**config.mk**
```make
export PLATFORM = asap7
export DESIGN_NAME = main_mem_arbiter_flat
export DESIGN_NICKNAME = d
export VERILOG_FILES = /design/src/rtl/main_mem_arbiter_if.sv /design/src/rtl/main_mem_arbiter.sv /design/src/flat_wrapper.sv
export SDC_FILE = /design/constraint.sdc
export NUM_CORES = 1
export LEC_CHECK = 0
export BUFFER_PORTS_ARGS = -buffer_cell BUFx4_ASAP7_75t_R
export CORE_AREA = 1 1 45.3 34.4
export CORNER = WC
export DETAILED_ROUTE_END_ITERATION = 7
export DIE_AREA = 0 0 46.3 35.4
export SLEW_MARGIN = 10
export SYNTH_ARGS = -nofsm -noshare
export SYNTH_HDL_FRONTEND = slang
export SYNTH_SLANG_ARGS = --single-unit
export TNS_END_PERCENT = 5
```
**constraint.sdc**
```tcl
# times in ps, capacitances in fF
create_clock -name clk_i -period 640 [get_ports clk_i]
set_clock_uncertainty 5 [all_clocks]
set_input_delay 32 -clock clk_i [delete_from_list [all_inputs] [get_ports clk_i]]
set_output_delay 32 -clock clk_i [all_outputs]
set_load 3 [all_outputs]
```
**src/rtl/main_mem_arbiter_if.sv**
```systemverilog
// Bus bundle between the L1 cache requesters, the main-memory port and main_mem_arbiter.
// Signal names carry the arbiter's point of view (_i into the arbiter, _o out of it).
interface main_mem_arbiter_if #(
    parameter int unsigned CACHE_BLOCK_SIZE = 128,
    parameter int unsigned ADDR_WIDTH       = 32
);
    logic                        ic_req_vld_i;
    logic [ADDR_WIDTH-1:0]       ic_req_addr_i;
    logic                        ic_req_rdy_o;
    logic                        ic_resp_vld_o;
    logic [CACHE_BLOCK_SIZE-1:0] ic_resp_data_o;
    logic                        dc_req_vld_i;
    logic [ADDR_WIDTH-1:0]       dc_req_addr_i;
    logic                        dc_req_rdy_o;
    logic                        dc_resp_vld_o;
    logic [CACHE_BLOCK_SIZE-1:0] dc_resp_data_o;
    logic                        dc_wb_vld_i;
    logic [ADDR_WIDTH-1:0]       dc_wb_addr_i;
    logic [CACHE_BLOCK_SIZE-1:0] dc_wb_data_i;
    logic                        dc_wb_rdy_o;
    logic                        mem_req_vld_o;
    logic                        mem_req_rdy_i;
    logic                        mem_req_we_o;
    logic [ADDR_WIDTH-1:0]       mem_req_addr_o;
    logic [CACHE_BLOCK_SIZE-1:0] mem_req_data_o;
    logic                        mem_resp_vld_i;
    logic [CACHE_BLOCK_SIZE-1:0] mem_resp_data_i;

    modport slave (
        input  ic_req_vld_i, ic_req_addr_i, dc_req_vld_i, dc_req_addr_i,
               dc_wb_vld_i, dc_wb_addr_i, dc_wb_data_i,
               mem_req_rdy_i, mem_resp_vld_i, mem_resp_data_i,
        output ic_req_rdy_o, ic_resp_vld_o, ic_resp_data_o,
               dc_req_rdy_o, dc_resp_vld_o, dc_resp_data_o, dc_wb_rdy_o,
               mem_req_vld_o, mem_req_we_o, mem_req_addr_o, mem_req_data_o
    );

    modport master (
        output ic_req_vld_i, ic_req_addr_i, dc_req_vld_i, dc_req_addr_i,
               dc_wb_vld_i, dc_wb_addr_i, dc_wb_data_i,
               mem_req_rdy_i, mem_resp_vld_i, mem_resp_data_i,
        input  ic_req_rdy_o, ic_resp_vld_o, ic_resp_data_o,
               dc_req_rdy_o, dc_resp_vld_o, dc_resp_data_o, dc_wb_rdy_o,
               mem_req_vld_o, mem_req_we_o, mem_req_addr_o, mem_req_data_o
    );
endinterface

```
**src/rtl/main_mem_arbiter.sv**
```systemverilog
// Shares one main-memory port between I-cache refills, D-cache repair reads and D-cache
// writebacks; a one-entry writeback buffer always drains before any read is granted.
module main_mem_arbiter #(
    parameter int unsigned CACHE_BLOCK_SIZE = 128,
    parameter int unsigned ADDR_WIDTH       = 32
) (
    input logic             clk_i,
    input logic             rst_i,
    main_mem_arbiter_if.slave bus
);
    localparam int unsigned OFFS = $clog2(CACHE_BLOCK_SIZE / 8);
    localparam logic [ADDR_WIDTH-1:0] ALIGN_MASK = {{(ADDR_WIDTH - OFFS){1'b1}}, {OFFS{1'b0}}};

    typedef enum logic [1:0] {S_IDLE, S_ISSUE, S_WAIT_RESP} state_e;
    typedef enum logic [1:0] {OWN_IC, OWN_DC, OWN_WB} owner_e;

    state_e                      state_q;
    owner_e                      owner_q;
    logic                        rr_last_dc_q;
    logic                        wb_vld_q;
    logic [ADDR_WIDTH-1:0]       wb_addr_q;
    logic [CACHE_BLOCK_SIZE-1:0] wb_data_q;
    logic                        mem_we_q;
    logic [ADDR_WIDTH-1:0]       mem_addr_q;
    logic [CACHE_BLOCK_SIZE-1:0] mem_data_q;
    logic                        ic_resp_vld_q, dc_resp_vld_q;
    logic [CACHE_BLOCK_SIZE-1:0] ic_resp_data_q, dc_resp_data_q;

    logic                  ic_gnt, dc_gnt, contended;
    logic [ADDR_WIDTH-1:0] gnt_addr;

    // Reads only while idle, out of reset, and with no writeback buffered or being offered.
    always_comb begin
        ic_gnt    = 1'b0;
        dc_gnt    = 1'b0;
        contended = bus.ic_req_vld_i && bus.dc_req_vld_i;
        if (rst_i && state_q == S_IDLE && !wb_vld_q && !bus.dc_wb_vld_i) begin
            if (contended) begin
                ic_gnt = rr_last_dc_q;
                dc_gnt = !rr_last_dc_q;
            end else begin
                ic_gnt = bus.ic_req_vld_i;
                dc_gnt = bus.dc_req_vld_i;
            end
        end
        gnt_addr = ic_gnt ? bus.ic_req_addr_i : bus.dc_req_addr_i;
    end

    always_ff @(posedge clk_i or negedge rst_i) begin
        if (!rst_i) begin
            state_q        <= S_IDLE;
            owner_q        <= OWN_IC;
            rr_last_dc_q   <= 1'b1;
            wb_vld_q       <= 1'b0;
            wb_addr_q      <= '0;
            wb_data_q      <= '0;
            mem_we_q       <= 1'b0;
            mem_addr_q     <= '0;
            mem_data_q     <= '0;
            ic_resp_vld_q  <= 1'b0;
            dc_resp_vld_q  <= 1'b0;
            ic_resp_data_q <= '0;
            dc_resp_data_q <= '0;
        end else begin
            ic_resp_vld_q <= 1'b0;
            dc_resp_vld_q <= 1'b0;
            if (bus.dc_wb_vld_i && !wb_vld_q) begin
                wb_vld_q  <= 1'b1;
                wb_addr_q <= bus.dc_wb_addr_i & ALIGN_MASK;
                wb_data_q <= bus.dc_wb_data_i;
            end
            case (state_q)
                S_IDLE: begin
                    if (wb_vld_q) begin
                        owner_q    <= OWN_WB;
                        mem_we_q   <= 1'b1;
                        mem_addr_q <= wb_addr_q;
                        mem_data_q <= wb_data_q;
                        state_q    <= S_ISSUE;
                    end else if (ic_gnt || dc_gnt) begin
                        owner_q    <= ic_gnt ? OWN_IC : OWN_DC;
                        mem_we_q   <= 1'b0;
                        mem_addr_q <= gnt_addr & ALIGN_MASK;
                        mem_data_q <= '0;
                        state_q    <= S_ISSUE;
                        if (contended) rr_last_dc_q <= dc_gnt;
                    end
                end
                S_ISSUE: begin
                    if (bus.mem_req_rdy_i) state_q <= S_WAIT_RESP;
                end
                S_WAIT_RESP: begin
                    if (bus.mem_resp_vld_i) begin
                        case (owner_q)
                            OWN_IC: begin
                                ic_resp_vld_q  <= 1'b1;
                                ic_resp_data_q <= bus.mem_resp_data_i;
                            end
                            OWN_DC: begin
                                dc_resp_vld_q  <= 1'b1;
                                dc_resp_data_q <= bus.mem_resp_data_i;
                            end
                            default: wb_vld_q <= 1'b0;
                        endcase
                        state_q <= S_IDLE;
                    end
                end
                default: state_q <= S_IDLE;
            endcase
        end
    end

    assign bus.ic_req_rdy_o   = ic_gnt;
    assign bus.dc_req_rdy_o   = dc_gnt;
    assign bus.dc_wb_rdy_o    = rst_i && !wb_vld_q;
    assign bus.mem_req_vld_o  = (state_q == S_ISSUE);
    assign bus.mem_req_we_o   = mem_we_q;
    assign bus.mem_req_addr_o = mem_addr_q;
    assign bus.mem_req_data_o = mem_data_q;
    assign bus.ic_resp_vld_o  = ic_resp_vld_q;
    assign bus.ic_resp_data_o = ic_resp_data_q;
    assign bus.dc_resp_vld_o  = dc_resp_vld_q;
    assign bus.dc_resp_data_o = dc_resp_data_q;
endmodule
```
**src/flat_wrapper.sv**
```systemverilog
// flat-port wrapper written by rule: the top's interface ports become plain ports
module main_mem_arbiter_flat 
#(
    parameter int unsigned CACHE_BLOCK_SIZE = 128,
    parameter int unsigned ADDR_WIDTH       = 32
)
  (clk_i, rst_i, bus_ic_req_vld_i, bus_ic_req_addr_i, bus_dc_req_vld_i, bus_dc_req_addr_i, bus_dc_wb_vld_i, bus_dc_wb_addr_i, bus_dc_wb_data_i, bus_mem_req_rdy_i, bus_mem_resp_vld_i, bus_mem_resp_data_i, bus_ic_req_rdy_o, bus_ic_resp_vld_o, bus_ic_resp_data_o, bus_dc_req_rdy_o, bus_dc_resp_vld_o, bus_dc_resp_data_o, bus_dc_wb_rdy_o, bus_mem_req_vld_o, bus_mem_req_we_o, bus_mem_req_addr_o, bus_mem_req_data_o);
  main_mem_arbiter_if #(.CACHE_BLOCK_SIZE(CACHE_BLOCK_SIZE), .ADDR_WIDTH(ADDR_WIDTH)) bus_i ();
  input logic clk_i;
  input logic rst_i;
  input wire logic [$bits(bus_i.ic_req_vld_i)-1:0] bus_ic_req_vld_i;
  input wire logic [$bits(bus_i.ic_req_addr_i)-1:0] bus_ic_req_addr_i;
  input wire logic [$bits(bus_i.dc_req_vld_i)-1:0] bus_dc_req_vld_i;
  input wire logic [$bits(bus_i.dc_req_addr_i)-1:0] bus_dc_req_addr_i;
  input wire logic [$bits(bus_i.dc_wb_vld_i)-1:0] bus_dc_wb_vld_i;
  input wire logic [$bits(bus_i.dc_wb_addr_i)-1:0] bus_dc_wb_addr_i;
  input wire logic [$bits(bus_i.dc_wb_data_i)-1:0] bus_dc_wb_data_i;
  input wire logic [$bits(bus_i.mem_req_rdy_i)-1:0] bus_mem_req_rdy_i;
  input wire logic [$bits(bus_i.mem_resp_vld_i)-1:0] bus_mem_resp_vld_i;
  input wire logic [$bits(bus_i.mem_resp_data_i)-1:0] bus_mem_resp_data_i;
  output wire logic [$bits(bus_i.ic_req_rdy_o)-1:0] bus_ic_req_rdy_o;
  output wire logic [$bits(bus_i.ic_resp_vld_o)-1:0] bus_ic_resp_vld_o;
  output wire logic [$bits(bus_i.ic_resp_data_o)-1:0] bus_ic_resp_data_o;
  output wire logic [$bits(bus_i.dc_req_rdy_o)-1:0] bus_dc_req_rdy_o;
  output wire logic [$bits(bus_i.dc_resp_vld_o)-1:0] bus_dc_resp_vld_o;
  output wire logic [$bits(bus_i.dc_resp_data_o)-1:0] bus_dc_resp_data_o;
  output wire logic [$bits(bus_i.dc_wb_rdy_o)-1:0] bus_dc_wb_rdy_o;
  output wire logic [$bits(bus_i.mem_req_vld_o)-1:0] bus_mem_req_vld_o;
  output wire logic [$bits(bus_i.mem_req_we_o)-1:0] bus_mem_req_we_o;
  output wire logic [$bits(bus_i.mem_req_addr_o)-1:0] bus_mem_req_addr_o;
  output wire logic [$bits(bus_i.mem_req_data_o)-1:0] bus_mem_req_data_o;
  assign bus_i.ic_req_vld_i = bus_ic_req_vld_i;
  assign bus_i.ic_req_addr_i = bus_ic_req_addr_i;
  assign bus_i.dc_req_vld_i = bus_dc_req_vld_i;
  assign bus_i.dc_req_addr_i = bus_dc_req_addr_i;
  assign bus_i.dc_wb_vld_i = bus_dc_wb_vld_i;
  assign bus_i.dc_wb_addr_i = bus_dc_wb_addr_i;
  assign bus_i.dc_wb_data_i = bus_dc_wb_data_i;
  assign bus_i.mem_req_rdy_i = bus_mem_req_rdy_i;
  assign bus_i.mem_resp_vld_i = bus_mem_resp_vld_i;
  assign bus_i.mem_resp_data_i = bus_mem_resp_data_i;
  assign bus_ic_req_rdy_o = bus_i.ic_req_rdy_o;
  assign bus_ic_resp_vld_o = bus_i.ic_resp_vld_o;
  assign bus_ic_resp_data_o = bus_i.ic_resp_data_o;
  assign bus_dc_req_rdy_o = bus_i.dc_req_rdy_o;
  assign bus_dc_resp_vld_o = bus_i.dc_resp_vld_o;
  assign bus_dc_resp_data_o = bus_i.dc_resp_data_o;
  assign bus_dc_wb_rdy_o = bus_i.dc_wb_rdy_o;
  assign bus_mem_req_vld_o = bus_i.mem_req_vld_o;
  assign bus_mem_req_we_o = bus_i.mem_req_we_o;
  assign bus_mem_req_addr_o = bus_i.mem_req_addr_o;
  assign bus_mem_req_data_o = bus_i.mem_req_data_o;
  main_mem_arbiter #(.CACHE_BLOCK_SIZE(CACHE_BLOCK_SIZE), .ADDR_WIDTH(ADDR_WIDTH)) u_core (.clk_i(clk_i), .rst_i(rst_i), .bus(bus_i));
endmodule
```
**asap7_excerpts/config.mk**
```make
# Some lines of asap7/config.mk
# The design's config.mk overrides what is set with ?=.
export DONT_USE_CELLS          = *x1p*_ASAP7* *xp*_ASAP7*
export DONT_USE_CELLS          += SDF* ICG*
export PLACE_DENSITY ?= 0.60
export MIN_ROUTING_LAYER       ?= M2
export MIN_CLK_ROUTING_LAYER   ?= M4
export MAX_ROUTING_LAYER       ?= M7
```
**asap7_excerpts/tech.lef**
```lef
# Some lines of asap7/lef/asap7_tech_1x_201209.lef
LAYER M1
  TYPE ROUTING ;
  DIRECTION VERTICAL ;
  PITCH 0.036 ;
  WIDTH 0.018 ;
END M1
LAYER M2
  TYPE ROUTING ;
  DIRECTION HORIZONTAL ;
  WIDTH 0.018 ;
  PITCH 0.045 0.036 ;
END M2
LAYER M3
  TYPE ROUTING ;
  DIRECTION VERTICAL ;
  PITCH 0.036 ;
  WIDTH 0.018 ;
END M3
LAYER M4
  TYPE ROUTING ;
  DIRECTION HORIZONTAL ;
  PITCH 0.048 ;
  WIDTH 0.024 ;
END M4
LAYER M5
  TYPE ROUTING ;
  DIRECTION VERTICAL ;
  PITCH 0.048 ;
  WIDTH 0.024 ;
END M5
LAYER M6
  TYPE ROUTING ;
  DIRECTION HORIZONTAL ;
  PITCH 0.064 ;
  WIDTH 0.032 ;
END M6
LAYER M7
  TYPE ROUTING ;
  DIRECTION VERTICAL ;
  PITCH 0.064 ;
  WIDTH 0.032 ;
  TYPE ROUTING ;
  DIRECTION VERTICAL ;
END M7
# Some lines of asap7/lef/asap7sc7p5t_28_R_1x_220121a.lef
SITE asap7sc7p5t
  CLASS CORE ;
  SIZE 0.054 BY 0.270 ;
END asap7sc7p5t
```
**asap7_excerpts/setRC.tcl**
```tcl
# Some lines of asap7/setRC.tcl
# Resistance in kohm and capacitance in fF, per um of wire. Final timing uses extracted values instead.
set_layer_rc -layer M2 -resistance 4.62311E-02 -capacitance 1.84542E-01
set_layer_rc -layer M3 -resistance 3.63251E-02 -capacitance 1.53955E-01
set_layer_rc -layer M4 -resistance 2.03083E-02 -capacitance 1.89434E-01
set_layer_rc -layer M5 -resistance 1.93005E-02 -capacitance 1.71593E-01
set_layer_rc -layer M6 -resistance 1.18619E-02 -capacitance 1.76146E-01
set_layer_rc -layer M7 -resistance 1.25311E-02 -capacitance 1.47030E-01
set_wire_rc -signal -resistance 3.23151E-02 -capacitance 1.73323E-01
set_wire_rc -clock -resistance 5.13971E-02 -capacitance 1.44549E-01
```
**asap7_excerpts/cells.lib**
```liberty
/* Parts of the Liberty data used for synthesis and timing (excerpt, values as in the source). It
   holds, for a selection of cell families, the type with the most total area after synthesis (run
   1). It also covers part of the worst setup path after layout (run 1). Some of that path's arcs
   have their delay table, with only the index points near the path's slews and loads. All files
   have the units and conditions of the first. Other cells, attributes and tables are omitted. */
/* asap7/lib/NLDM/asap7sc7p5t_AO_RVT_SS_nldm_211120.lib.gz */
library (asap7sc7p5t_AO_RVT_SS_nldm_211120) {
  delay_model : table_lookup;
  capacitive_load_unit (1,ff);
  leakage_power_unit : "1pW";
  time_unit : "1ps";
  voltage_unit : "1V";
  input_threshold_pct_fall : 50;
  input_threshold_pct_rise : 50;
  nom_temperature : 100;
  nom_voltage : 0.63;
  output_threshold_pct_fall : 50;
  output_threshold_pct_rise : 50;
  slew_lower_threshold_pct_fall : 10;
  slew_lower_threshold_pct_rise : 10;
  slew_upper_threshold_pct_fall : 90;
  slew_upper_threshold_pct_rise : 90;
  operating_conditions (PVT_0P63V_100C) {
    process : 1;
    temperature : 100;
    voltage : 0.63;
  }
  cell (AO21x1_ASAP7_75t_R) {
    area : 0.08748;
    leakage_power () {
      value : 1595.57;
    }
    pin (Y) {
      direction : output;
      function : "(A1 * A2) + (B)";
    }
    pin (A1) {
      direction : input;
      capacitance : 0.514506;
    }
    pin (A2) {
      direction : input;
      capacitance : 0.528252;
    }
    pin (B) {
      direction : input;
      capacitance : 0.529141;
    }
  }
}
/* asap7/lib/NLDM/asap7sc7p5t_INVBUF_RVT_SS_nldm_220122.lib.gz */
library (asap7sc7p5t_INVBUF_RVT_SS_nldm_211120) {
  lu_table_template (delay_template_7x7_x1) {
    variable_1 : input_net_transition;
    variable_2 : total_output_net_capacitance;
  }
  cell (BUFx6f_ASAP7_75t_R) {
    area : 0.1458;
    pin (Y) {
      direction : output;
      function : "A";
      timing () {
        related_pin : "A";
        timing_sense : positive_unate;
        timing_type : combinational;
        cell_rise (delay_template_7x7_x1) {
          index_1 ("80, 160");
          index_2 ("11.52, 23.04");
          values ( \
            "52.7456, 65.4894", \
            "66.3618, 79.146" \
          );
        }
      }
    }
    pin (A) {
      direction : input;
      capacitance : 1.11924;
    }
  }
}
/* asap7/lib/NLDM/asap7sc7p5t_SEQ_RVT_SS_nldm_220123.lib */
library (asap7sc7p5t_SEQ_RVT_SS_nldm_220123) {
  lu_table_template (delay_template_7x7) {
    variable_1 : input_net_transition;
    variable_2 : total_output_net_capacitance;
  }
  cell (DFFASRHQNx1_ASAP7_75t_R) {
    area : 0.37908;
    leakage_power () {
      value : 4004.39;
    }
    pin (QN) {
      direction : output;
      function : "IQN";
      timing () {
        related_pin : "CLK";
        timing_sense : non_unate;
        timing_type : rising_edge;
        cell_rise (delay_template_7x7) {
          index_1 ("10, 20, 40, 80");
          index_2 ("1.44, 2.88, 5.76, 11.52");
          values ( \
            "85.3986, 98.8772, 121.191, 159.987", \
            "89.1247, 102.605, 124.919, 163.711", \
            "96.0466, 109.524, 131.846, 170.7", \
            "106.946, 120.426, 142.748, 181.592" \
          );
        }
      }
    }
    pin (CLK) {
      direction : input;
      capacitance : 0.433982;
    }
    pin (D) {
      direction : input;
      capacitance : 0.527811;
    }
    pin (RESETN) {
      direction : input;
      capacitance : 0.704025;
    }
    pin (SETN) {
      direction : input;
      capacitance : 1.02641;
    }
    ff (IQN,IQNN) {
      clear : "!SETN";
      clocked_on : "CLK";
      next_state : "!D";
      preset : "!RESETN";
    }
  }
}
/* asap7/lib/NLDM/asap7sc7p5t_SIMPLE_RVT_SS_nldm_211120.lib.gz */
library (asap7sc7p5t_SIMPLE_RVT_SS_nldm_211120) {
  lu_table_template (delay_template_7x7_x1) {
    variable_1 : input_net_transition;
    variable_2 : total_output_net_capacitance;
  }
  cell (NAND2x2_ASAP7_75t_R) {
    area : 0.1458;
    pin (Y) {
      direction : output;
      function : "(!A) + (!B)";
      timing () {
        related_pin : "B";
        timing_sense : negative_unate;
        timing_type : combinational;
        cell_fall (delay_template_7x7_x1) {
          index_1 ("80, 160");
          index_2 ("1.44, 2.88, 5.76");
          values ( \
            "22.7876, 29.7979, 40.5806", \
            "28.6457, 38.2814, 53.3869" \
          );
        }
      }
    }
    pin (A) {
      direction : input;
      capacitance : 1.79122;
    }
    pin (B) {
      direction : input;
      capacitance : 1.91095;
    }
  }
  cell (NOR2x1_ASAP7_75t_R) {
    area : 0.08748;
    leakage_power () {
      value : 1352.53;
    }
    pin (Y) {
      direction : output;
      function : "(!A * !B)";
    }
    pin (A) {
      direction : input;
      capacitance : 0.940205;
    }
    pin (B) {
      direction : input;
      capacitance : 0.955654;
    }
  }
  cell (OR5x1_ASAP7_75t_R) {
    area : 0.11664;
    pin (Y) {
      direction : output;
      function : "(A) + (B) + (C) + (D) + (E)";
      timing () {
        related_pin : "E";
        timing_sense : positive_unate;
        timing_type : combinational;
        cell_fall (delay_template_7x7_x1) {
          index_1 ("20, 40");
          index_2 ("2.88, 5.76");
          values ( \
            "91.9709, 110.042", \
            "95.0801, 113.129" \
          );
        }
      }
    }
    pin (A) {
      direction : input;
      capacitance : 0.483058;
    }
    pin (B) {
      direction : input;
      capacitance : 0.434739;
    }
    pin (C) {
      direction : input;
      capacitance : 0.433194;
    }
    pin (D) {
      direction : input;
      capacitance : 0.434474;
    }
    pin (E) {
      direction : input;
      capacitance : 0.47167;
    }
  }
}
```
* The excerpt's cells in the synthesized netlist (run 1) *
cells by type
  library cell                   number  area (um^2)
  DFFASRHQNx1                    576     218.350
  AO21x1                         413     36.129
  NOR2x1                         286     25.019
  BUFx6f                         5       0.729
  OR5x1                          2       0.233
  NAND2x2                        1       0.146
  types not in the excerpt (21)  1097    84.170
  all cells                      2380    364.777

* Cell delays on the worst setup path of the routed design (run 1) *
Extracted parasitics: loads include the wires, and delays are computed at the effective capacitance, not at the whole load.

start of the path
  path kind = register -> output
  clock arrival at the launching flip-flop = 115.9 ps

arcs
  library cell  pins       edges         wire delay to the input (ps)  slew at the input (ps)  load (fF)  arc delay (ps)  output arrival (ps)
  DFFASRHQNx1   CLK -> QN  rise -> rise  0.0                           20.5                    4.98       118.9           234.7
  NAND2x2       B -> Y     rise -> fall  0.4                           93.7                    3.30       32.8            268.0
  OR5x1         E -> Y     fall -> fall  0.3                           38.6                    3.56       98.5            366.7
  NOR2x2        A -> Y     fall -> rise  1.4                           58.2                    11.60      59.1            427.3
  BUFx6f        A -> Y     rise -> rise  3.1                           96.8                    21.28      62.6            493.0
  BUFx4         A -> Y     rise -> rise  5.7                           65.7                    3.37       56.0            554.7

end of the path
  arrival time = 555.1 ps
  required time = 603.0 ps
  slack = 47.9 ps

==> results of run 1 <==
==> critical path: cells and delay by family (launching register included) <==
family	cells	cell delay [ps]
buffers and inverters	2	119
DFF	1	119
and+or+nand+nor	3	190
==> metrics by stage <==
step / cells / utilization [%] / hold WS (ps) / setup WS (ps) / cell area (µm²)
floorplan: 2958 / - / -15.8 / 212 / 390
global placement: 3929 / 32.0 / 33.2 / 84.8 / 471
detailed placement: 3929 / 32.0 / 34.9 / 79.1 / 471
CTS: 4790 / 37.3 / -57.0 / 7.85 / 548
global route: 4958 / 38.2 / 0.947 / 18.0 / 561
finish: 4958 / 38.2 / 0.349 / 47.9 / 561
==> flip-flops by register name, summed over array words and instances (netlist names) <==
name and cells:
u_core.rr_last_dc_q 1, u_core.wb_addr_q 28, u_core.state_q 2, u_core.wb_data_q 128, u_core.bus.dc_resp_data_o 128, u_core.bus.mem_req_data_o 128, u_core.bus.ic_resp_data_o 128, u_core.bus.dc_resp_vld_o 1
u_core.bus.ic_resp_vld_o 1, u_core.wb_vld_q 1, u_core.owner_q 2, u_core.bus.mem_req_addr_o 28
==> layer usage <==
metal | up-vias | GRT usage (%) | wire, µm
M2 | 16800 | 16.5 | 3830
M1 | 11300 | - | -
M6 | 0 | 0 | 0
M5 | 0 | 3.47 | 805
M4 | 666 | 3.08 | 1100
M3 | 1959 | 17.1 | 5810
M7 | - | 0 | 0
==> area by class of cell <==
type	count	area, µm²	share of cell area (%)
clock inverters	10	1.50	0.268
well taps	308	8.98	1.60
multi-input cells	1218	115	20.5
flip-flops and latches	576	218	38.9
clock buffers	52	17.3	3.09
repair buffers	1789	156	27.7
tie cells	580	25.4	4.53
inverters	425	18.6	3.33
==> cell families after synthesis <==
family                    count (synthesis)  synth area share, %
AOI/OAI and AO/OA                       604                 16.7
xor gates and xnor gates                  1               0.0440
buffers and inverters                   584                 8.63
DFF                                     576                 59.9
other                                     2               0.0240
and+or+nand+nor                         613                 14.8
==> where the power goes <==
group	total (mW)	switching, mW	leakage (nW)	internal (mW)
Sequential	1.47	0.221	1400	1.24
Combinational	1.81	0.869	4070	0.939
Clock	0.792	0.311	401	0.481
==> layout by cell type (no fill, tap or decap), types with 3 or more instances in the layout <==
cell type / n
BUFx2: 986
BUFx4: 764
DFFASRHQNx1: 576
TIEHIx1: 576
INVx1: 423
AO21x1: 412
NOR2x1: 286
OR3x1: 157
OAI21x1: 156
AND2x2: 130
AND3x1: 32
BUFx24: 31
AOI221x1: 28
BUFx6f: 19
BUFx5: 14
BUFx3: 9
BUFx16f: 6
BUFx8: 6
INVx4: 4
TIELOx1: 4
BUFx10: 4
OA21x2: 3
==> synth_stat cells <==
master / n / area (µm²)
BUFx6f: 5 / 0.729
OA21x2: 3 / 0.306
INVx1: 425 / 18.6
AO21x1: 413 / 36.1
OA22x2: 1 / 0.146
AND4x1: 1 / 0.102
NOR2x1: 286 / 25.0
NOR2x2: 1 / 0.146
AOI21x1: 2 / 0.233
OR5x1: 2 / 0.233
BUFx2: 127 / 9.26
BUFx4f: 12 / 1.40
BUFx12f: 1 / 0.262
AND3x1: 32 / 2.80
TIELOx1: 1 / 0.0437
AND2x2: 130 / 11.4
OR3x1: 157 / 13.7
OAI21x1: 156 / 18.2
TIEHIx1: 1 / 0.0437
OR2x2: 2 / 0.175
BUFx3: 14 / 1.22
AND5x1: 1 / 0.117
DFFASRHQNx1: 576 / 218
AOI22x1: 1 / 0.146
AOI221x1: 28 / 5.72
NAND2x2: 1 / 0.146
XNOR2x2: 1 / 0.160
==> timing repair <==
action                                  4_1_cts  5_1_grt
hold buffers                                799      165
setup buffers                                 0        0
gates resized for setup                       0        1
endpoints found under the setup margin        0        1
endpoints found under the hold margin       477      100
==> final timing paths <==
check,end,slack (ps),startpoint
max,bus_ic_req_rdy_o,48,u_core.state_q[0]
min,u_core.bus.mem_req_addr_o[26],0.3,bus_dc_req_addr_i[26]
max reg2reg,u_core.bus.dc_resp_data_o[25],60,u_core.state_q[0]
min reg2reg,u_core.bus.mem_req_data_o[56],76,u_core.bus.mem_req_data_o[56]
max in group asynchronous,u_core.bus.dc_resp_data_o[67],329,rst_i
min in group asynchronous,u_core.bus.ic_resp_data_o[21],17,rst_i
==> flow_summary.toml, run 1 <==
[clock_network]
cts_buffers = 35
insertion_delay_ps = 117
cts_buffer_depth = 3
htreeDepth = 2
cts_root_buffer = "BUFx16f"
clock_sinks = 576
clk_pin_slew_ps = 22
cts_tree = "done"

[sta]
finalSetupViolations = 0
slew_violations = 0
post-route-period-util_pct = 92.5
finalCriticalPeriod_ps = 592
rsz0062_at_grt = "false"
fin_setup_tns_ps = 0
maxSlewHeadroom_pct = 14.9
hold_viol_final = 0
worstMarginPinSlew_ps = 272
max_freq_mhz = 1690

[synthesis]
ys_warn_count = 1
synthCells = 2380
yosysSeqAreaShare_pct = 59.9
ys_seq_elements = 576
synth_cell_type_count = 27
netlist_area_um2 = 365
postSynthAreaPerCell_um2 = 0.153

[min_path]
hold_depth = 4
worstHoldPathType = "in -> reg"

[setup_path]
r2r_cells = 7
critPathSlowestCell = "DFFASRHQNx1"
cp_cell_sequence = "NAND2x2 -> OR5x1 -> NOR2x2 -> BUFx6f -> BUFx4"
cp_max_fo = 21
worstSetupPathType = "reg -> out"
critical_path.startpoint_type = "flip-flop"
arrival_ps = 555
crit_required_ps = 603
setup.worst_path.end_class = "output pin"
max_stage_delay_ps = 119

[detailed_routing]
wire_per_inst_um = 2.33
ant_nets = 0
num_vias = 30700
vias_per_cell = 6.20
drt-total-wl_um = 11500
route.detailed.drc = 0
drt-initial-drc-count = 565
dr.pass1.iters = 4

[floorplan]
core_area_um2 = 1470
die_h_um = 35.4
initial_utilization_pct = 24.8
dieArea_um2 = 1640
fp.dieW_um = 46.3
ios = 782
rows = 123

[final_layout]
drive_above_1_share_pct = 42.9
antennaDiodeCount = 0
n_fill_cell = 6869
syn_to_final_growth_pct = 53.7
nets = 4984

[power_and_ir_drop]
finalPower_mw = 4.07
power_per_cell_area_nw_per_um2 = 7260
ir_worst_vdd_v = 0.00422
leakagePower_nw = 5860

[global_routing]
grt_pass1_vias = 28100
overflow = 0
grt_usage_pct = 8.21
grt_max_degree = 108
grt_pass1_wl_um = 16800

[placement]
place_congestion = 0.571
io_buffers = 765
dp_hpwl_um = 8230

[outcome]
status = "finished, final reports clean"

[run]
maxCapViolCount = 0
Power figures use the tool's default switching activity.
==> inputs of run 2 (changes only) <==
- ABC_CLOCK_PERIOD_IN_PS: not set -> 640
- CELL_PAD_IN_SITES_DETAIL_PLACEMENT: not set -> 1
- CELL_PAD_IN_SITES_GLOBAL_PLACEMENT: not set -> 2
- CORE_AREA: 1 1 45.3 34.4 -> 2.5 2.5 46.8 35.9
- DIE_AREA: 0 0 46.3 35.4 -> 0 0 49.3 38.4
- PLACE_DENSITY_LB_ADDON: not set -> 0.1
==> run 2 against run 1 <==
Non-clock buffer count is 34 higher. Clock-buffer cell count grew 8. Combinational power rose by 2%. Critical path depth rose by 2. Hold slack improved by 9.3 ps. Die area is 16% higher. Clock power rose by 6.8%.
==> flow_summary.toml, run 2 (synthesized netlist as in run 1, its figures left out) <==
[power_and_ir_drop]
power_per_cell_area_nw_per_um2 = 7380
finalPower_mw = 4.16
leakagePower_nw = 5940
ir_worst_vdd_v = 0.00325

[clock_network]
clk_pin_slew_ps = 21
cts_buffer_depth = 3
insertion_delay_ps = 119
htreeDepth = 2
cts_root_buffer = "BUFx16f"
cts_tree = "done"
cts_buffers = 37
clock_sinks = 576

[global_routing]
grt_max_degree = 88
grtUsagem2_pct = 15.1
use_m4_pct = 4.11
use_m3_pct = 18.7
top_usage_layer = "M3"
grt_pass1_vias = 29900
overflow = 0
grt_usage_pct = 8.63
grt_pass1_wl_um = 19800

[sta]
max_freq_mhz = 1790
hold_viol_final = 0
finalCriticalPeriod_ps = 560
fin_setup_tns_ps = 0
maxSlewHeadroom_pct = 16.0
worstMarginPinSlew_ps = 269
finalSetupViolations = 0
fin_ws_ps = 80.5
post-route-period-util_pct = 87.4
fin_hold_ws_ps = 9.62
rsz0062_at_grt = "false"
slew_violations = 0

[detailed_routing]
drt-total-wl_um = 14100
num_vias = 30800
drt-initial-drc-count = 634
vias_per_cell = 6.16
route.detailed.drc = 0
dr.pass1.iters = 6
wire_per_inst_um = 2.81
ant_nets = 0

[setup_path]
setup.worst_path.end_class = "flip-flop"
max_stage_delay_ps = 124
cp_cell_sequence = "NAND2x2 -> OR5x1 -> BUFx2 -> OR3x1 -> OAI21x1 -> BUFx2 -> AOI221x1"
crit_required_ps = 714
critPathSlowestCell = "DFFASRHQNx1"
arrival_ps = 633
cp_max_fo = 28
worstSetupPathType = "reg -> reg"
critical_path.startpoint_type = "flip-flop"
crit_top_cell = "BUFx2"

[floorplan]
dieArea_um2 = 1890
initial_utilization_pct = 25.0
core_area_um2 = 1460
die_h_um = 38.4
rows = 122
fp.dieW_um = 49.3
ios = 782

[placement]
place_congestion = 0.561
io_buffers = 765
place_ws_ps = 102
dp_hpwl_um = 10400

[run]
maxCapViolCount = 0

[final_layout]
drive_above_1_share_pct = 43.3
syn_to_final_growth_pct = 54.7
fin_util_pct = 38.7
final_cell_mix = "1030 x BUFx2, 764 x BUFx4, 576 x DFFASRHQNx1, 576 x TIEHIx1, 423 x INVx1"
nets = 5020
final_common_cell = "BUFx2"
antennaDiodeCount = 0

[outcome]
status = "finished, final reports clean"

[min_path]
worstHoldPathType = "in -> reg"
## run 2: changes by cell type in the layout (fill, tap and decap cells not counted), sizes merged
cell	before	now
INV	433	431
BUF	1841	1883
CKINVDC	2	0
## run 2: critical path: cells and delay by family, from the launching register on
family                 cells  cell delay, ps
AND/OR/NAND/NOR            3             191
buffers and inverters      2             136
flip-flops                 1             124
AO/OA/AOI/OAI              2              42
## run 2: final cells by class
type | instances | area [µm²]
fillers | 8913 | 892
flip-flops and latches | 576 | 218
repair buffers | 1823 | 158
multi-input cells | 1218 | 115
tie cells | 580 | 25.4
clock buffers | 60 | 19.5
inverters | 425 | 18.6
well taps | 306 | 8.92
clock inverters | 6 | 0.554
## run 2: power by group
part           total (mW)  internal [mW]  switching [mW]
Combinational        1.85          0.947           0.901
Sequential           1.47           1.24           0.222
Clock               0.846          0.534           0.312
Total                4.16           2.72            1.43
## run 2: final timing paths
check	cells past startpoint	start	endpoint	slack, ps
hold / removal	4	bus_mem_resp_data_i[72]	u_core.bus.ic_resp_data_o[72]	10
setup reg to reg	7	u_core.state_q[1]	u_core.bus.mem_req_addr_o[5]	80
setup / recovery	7	u_core.state_q[1]	u_core.bus.mem_req_addr_o[5]	80
max in group asynchronous	7	rst_i	u_core.bus.ic_resp_data_o[96]	208
hold reg to reg	1	u_core.bus.mem_req_data_o[19]	u_core.bus.mem_req_data_o[19]	77
min in group asynchronous	5	rst_i	u_core.bus.mem_req_addr_o[13]	28
## run 2: timing repair
item                                    CTS  global route
endpoints found under the setup margin    1             0
hold endpoints to repair                632           115
gates resized for setup                   3             0
setup buffers                             1             0
hold buffers                            799           206
## run 2: layer usage
metal  part of all wire [%]  vias to the layer above  routed length [µm]
M1                        -                    11400                   -
M2                       32                    17200                4540
M3                       51                     1463                7110
M4                      8.7                      682                1230
M5                      8.3                        8                1170
M6                        0                        0                   0
M7                        0                        -                   0
## run 2: stage by stage
stage                     std cells  instance area (µm²)
after floorplan                2958                  390
after global routing           4994                  564
final                          4994                  564
after detailed placement       3918                  470
after CTS                      4784                  548
after global placement         3918                  470
==> inputs of run 3 (changes only) <==
- CORE_AREA: 2.5 2.5 46.8 35.9 -> 1 1 45.3 34.4
- DIE_AREA: 0 0 49.3 38.4 -> 0 0 46.3 35.4
==> run 3 against run 2 <==
Die area down 13%. Cell count is 0.60% lower. First-iteration DRC count decreased by 14%. Total power fell by 1.7%.
==> flow_summary.toml, run 3 (synthesized netlist as in run 1, its figures left out) <==
[power_and_ir_drop]
power_per_cell_area_nw_per_um2 = 7310
leakagePower_nw = 5830
comb_power_share_pct = 44.4
swShare_pct = 34.6
finalPower_mw = 4.09
clkPwrFrac_pct = 19.8
p_seq_share_pct = 35.9
internal_power_mw = 2.67
ir_worst_vdd_v = 0.00311
p_sw_mw = 1.42

[global_routing]
grt_pass1_wl_um = 18600
overflow = 0
grt_max_degree = 74
grtUsagem2_pct = 18.1
grt_pass1_vias = 29600
grt_usage_pct = 9.15
use_m4_pct = 3.50
use_m3_pct = 19.4
top_usage_layer = "M3"

[setup_path]
cp_max_fo = 15
crit_required_ps = 603
setup.worst_path.end_class = "output pin"
arrival_ps = 548
worstSetupPathType = "reg -> out"
critical_path.startpoint_type = "flip-flop"

[sta]
finalSetupViolations = 0
finalCriticalPeriod_ps = 585
slew_violations = 0
post-route-period-util_pct = 91.4
max_freq_mhz = 1710
worstMarginPinSlew_ps = 275
rsz0062_at_grt = "false"
hold_viol_final = 0
maxSlewHeadroom_pct = 14.1
fin_setup_tns_ps = 0

[detailed_routing]
ant_nets = 0
vias_per_cell = 6.21
num_vias = 30800
wire_per_inst_um = 2.59
drt-total-wl_um = 12900
route.detailed.drc = 0
drt-initial-drc-count = 548
dr.pass1.iters = 4

[clock_network]
clk_pin_slew_ps = 21
cts_tree = "done"
cts_buffers = 37
cts_buffer_depth = 3
clock_sinks = 576
cts_root_buffer = "BUFx16f"
htreeDepth = 2
insertion_delay_ps = 115

[final_layout]
final_cell_mix = "1000 x BUFx2, 764 x BUFx4, 576 x DFFASRHQNx1, 576 x TIEHIx1, 423 x INVx1"
multi_input_area_um2 = 115
final_common_cell = "BUFx2"
fin_util_pct = 38.1
antennaDiodeCount = 0
n_fill_cell = 9000
drive_above_1_share_pct = 42.9
nets = 4993
regArea_um2 = 218
syn_to_final_growth_pct = 53.6

[floorplan]
dieArea_um2 = 1640
fp.dieW_um = 46.3
ios = 782
initial_utilization_pct = 24.8
die_h_um = 35.4
core_area_um2 = 1470
rows = 123

[placement]
place_congestion = 0.567
dp_hpwl_um = 9250
io_buffers = 765

[min_path]
worstHoldPathType = "in -> reg"

[run]
maxCapViolCount = 0

[outcome]
status = "finished, final reports clean"
-- run 3: cell types whose count changed in the layout (fill, tap and decap cells not counted), sizes merged --
cell / delta
INV: +2
CKINVDC: +1
NOR2: +1
BUF: -36
-- run 3: routing by layer --
layer  wire length, µm  share of wire (%)
M2                4490                 35
M5                 857                6.7
M7                   0                  0
M4                 987                7.7
M3                6510                 51
M6                  10              0.078
-- run 3: worst paths after layout --
path / end / slack (ps) / depth (start not counted) / startpoint
max: bus_ic_req_rdy_o / 55 / 4 / u_core.state_q[0]
min: u_core.bus.mem_req_addr_o[4] / 6 / 4 / bus_ic_req_addr_i[4]
max reg2reg: u_core.bus.mem_req_addr_o[27] / 78 / 6 / u_core.state_q[0]
min reg2reg: u_core.bus.mem_req_data_o[36] / 77 / 1 / u_core.bus.mem_req_data_o[36]
max in group asynchronous: u_core.bus.dc_resp_data_o[116] / 295 / 6 / rst_i
min in group asynchronous: u_core.bus.mem_req_data_o[100] / 30 / 5 / rst_i
-- run 3: power groups by stage --
stage	Sequential [mW]	Clock, mW	Combinational [mW]
floorplan	1.45	0	1.07
global placement	1.48	0	1.61
detailed placement	1.48	0	1.62
CTS	1.47	0.825	1.82
global route	1.49	0.854	1.92
finish	1.47	0.810	1.82
-- run 3: stage by stage --
| step | hold slack [ps] | area, µm² | instances | setup slack [ps] |
|---|---|---|---|---|
| floorplan | -15.8 | 390 | 2958 | 212 |
| global placement | 35.3 | 470 | 3930 | 103 |
| detailed placement | 33.4 | 470 | 3930 | 99.1 |
| CTS | -56.5 | 547 | 4791 | 5.32 |
| global route | 0.269 | 560 | 4964 | 32.0 |
| finish | 6.36 | 560 | 4964 | 54.9 |
-- run 3: cell type report --
cell class              count  area share (%)
clock inverters             9           0.182
repair buffers           1795            27.7
tie cells                 580            4.53
flip-flops and latches    576            39.0
multi-input cells        1219            20.5
well taps                 308            1.60
clock buffers              52            3.20
inverters                 425            3.33
-- run 3: repair_timing --
item,4_1_cts,5_1_grt
gates resized for setup,0,0
setup buffers,0,0
endpoints found under the hold margin,499,99
endpoints found under the setup margin,0,1
hold buffers,800,171
-- run 3: worst max-delay path, stage by stage, from the launching register on --
cell         delay [ps]
DFFASRHQNx1         119
NAND2x2              32
OR5x1               111
NOR2x2               82
BUFx4                79
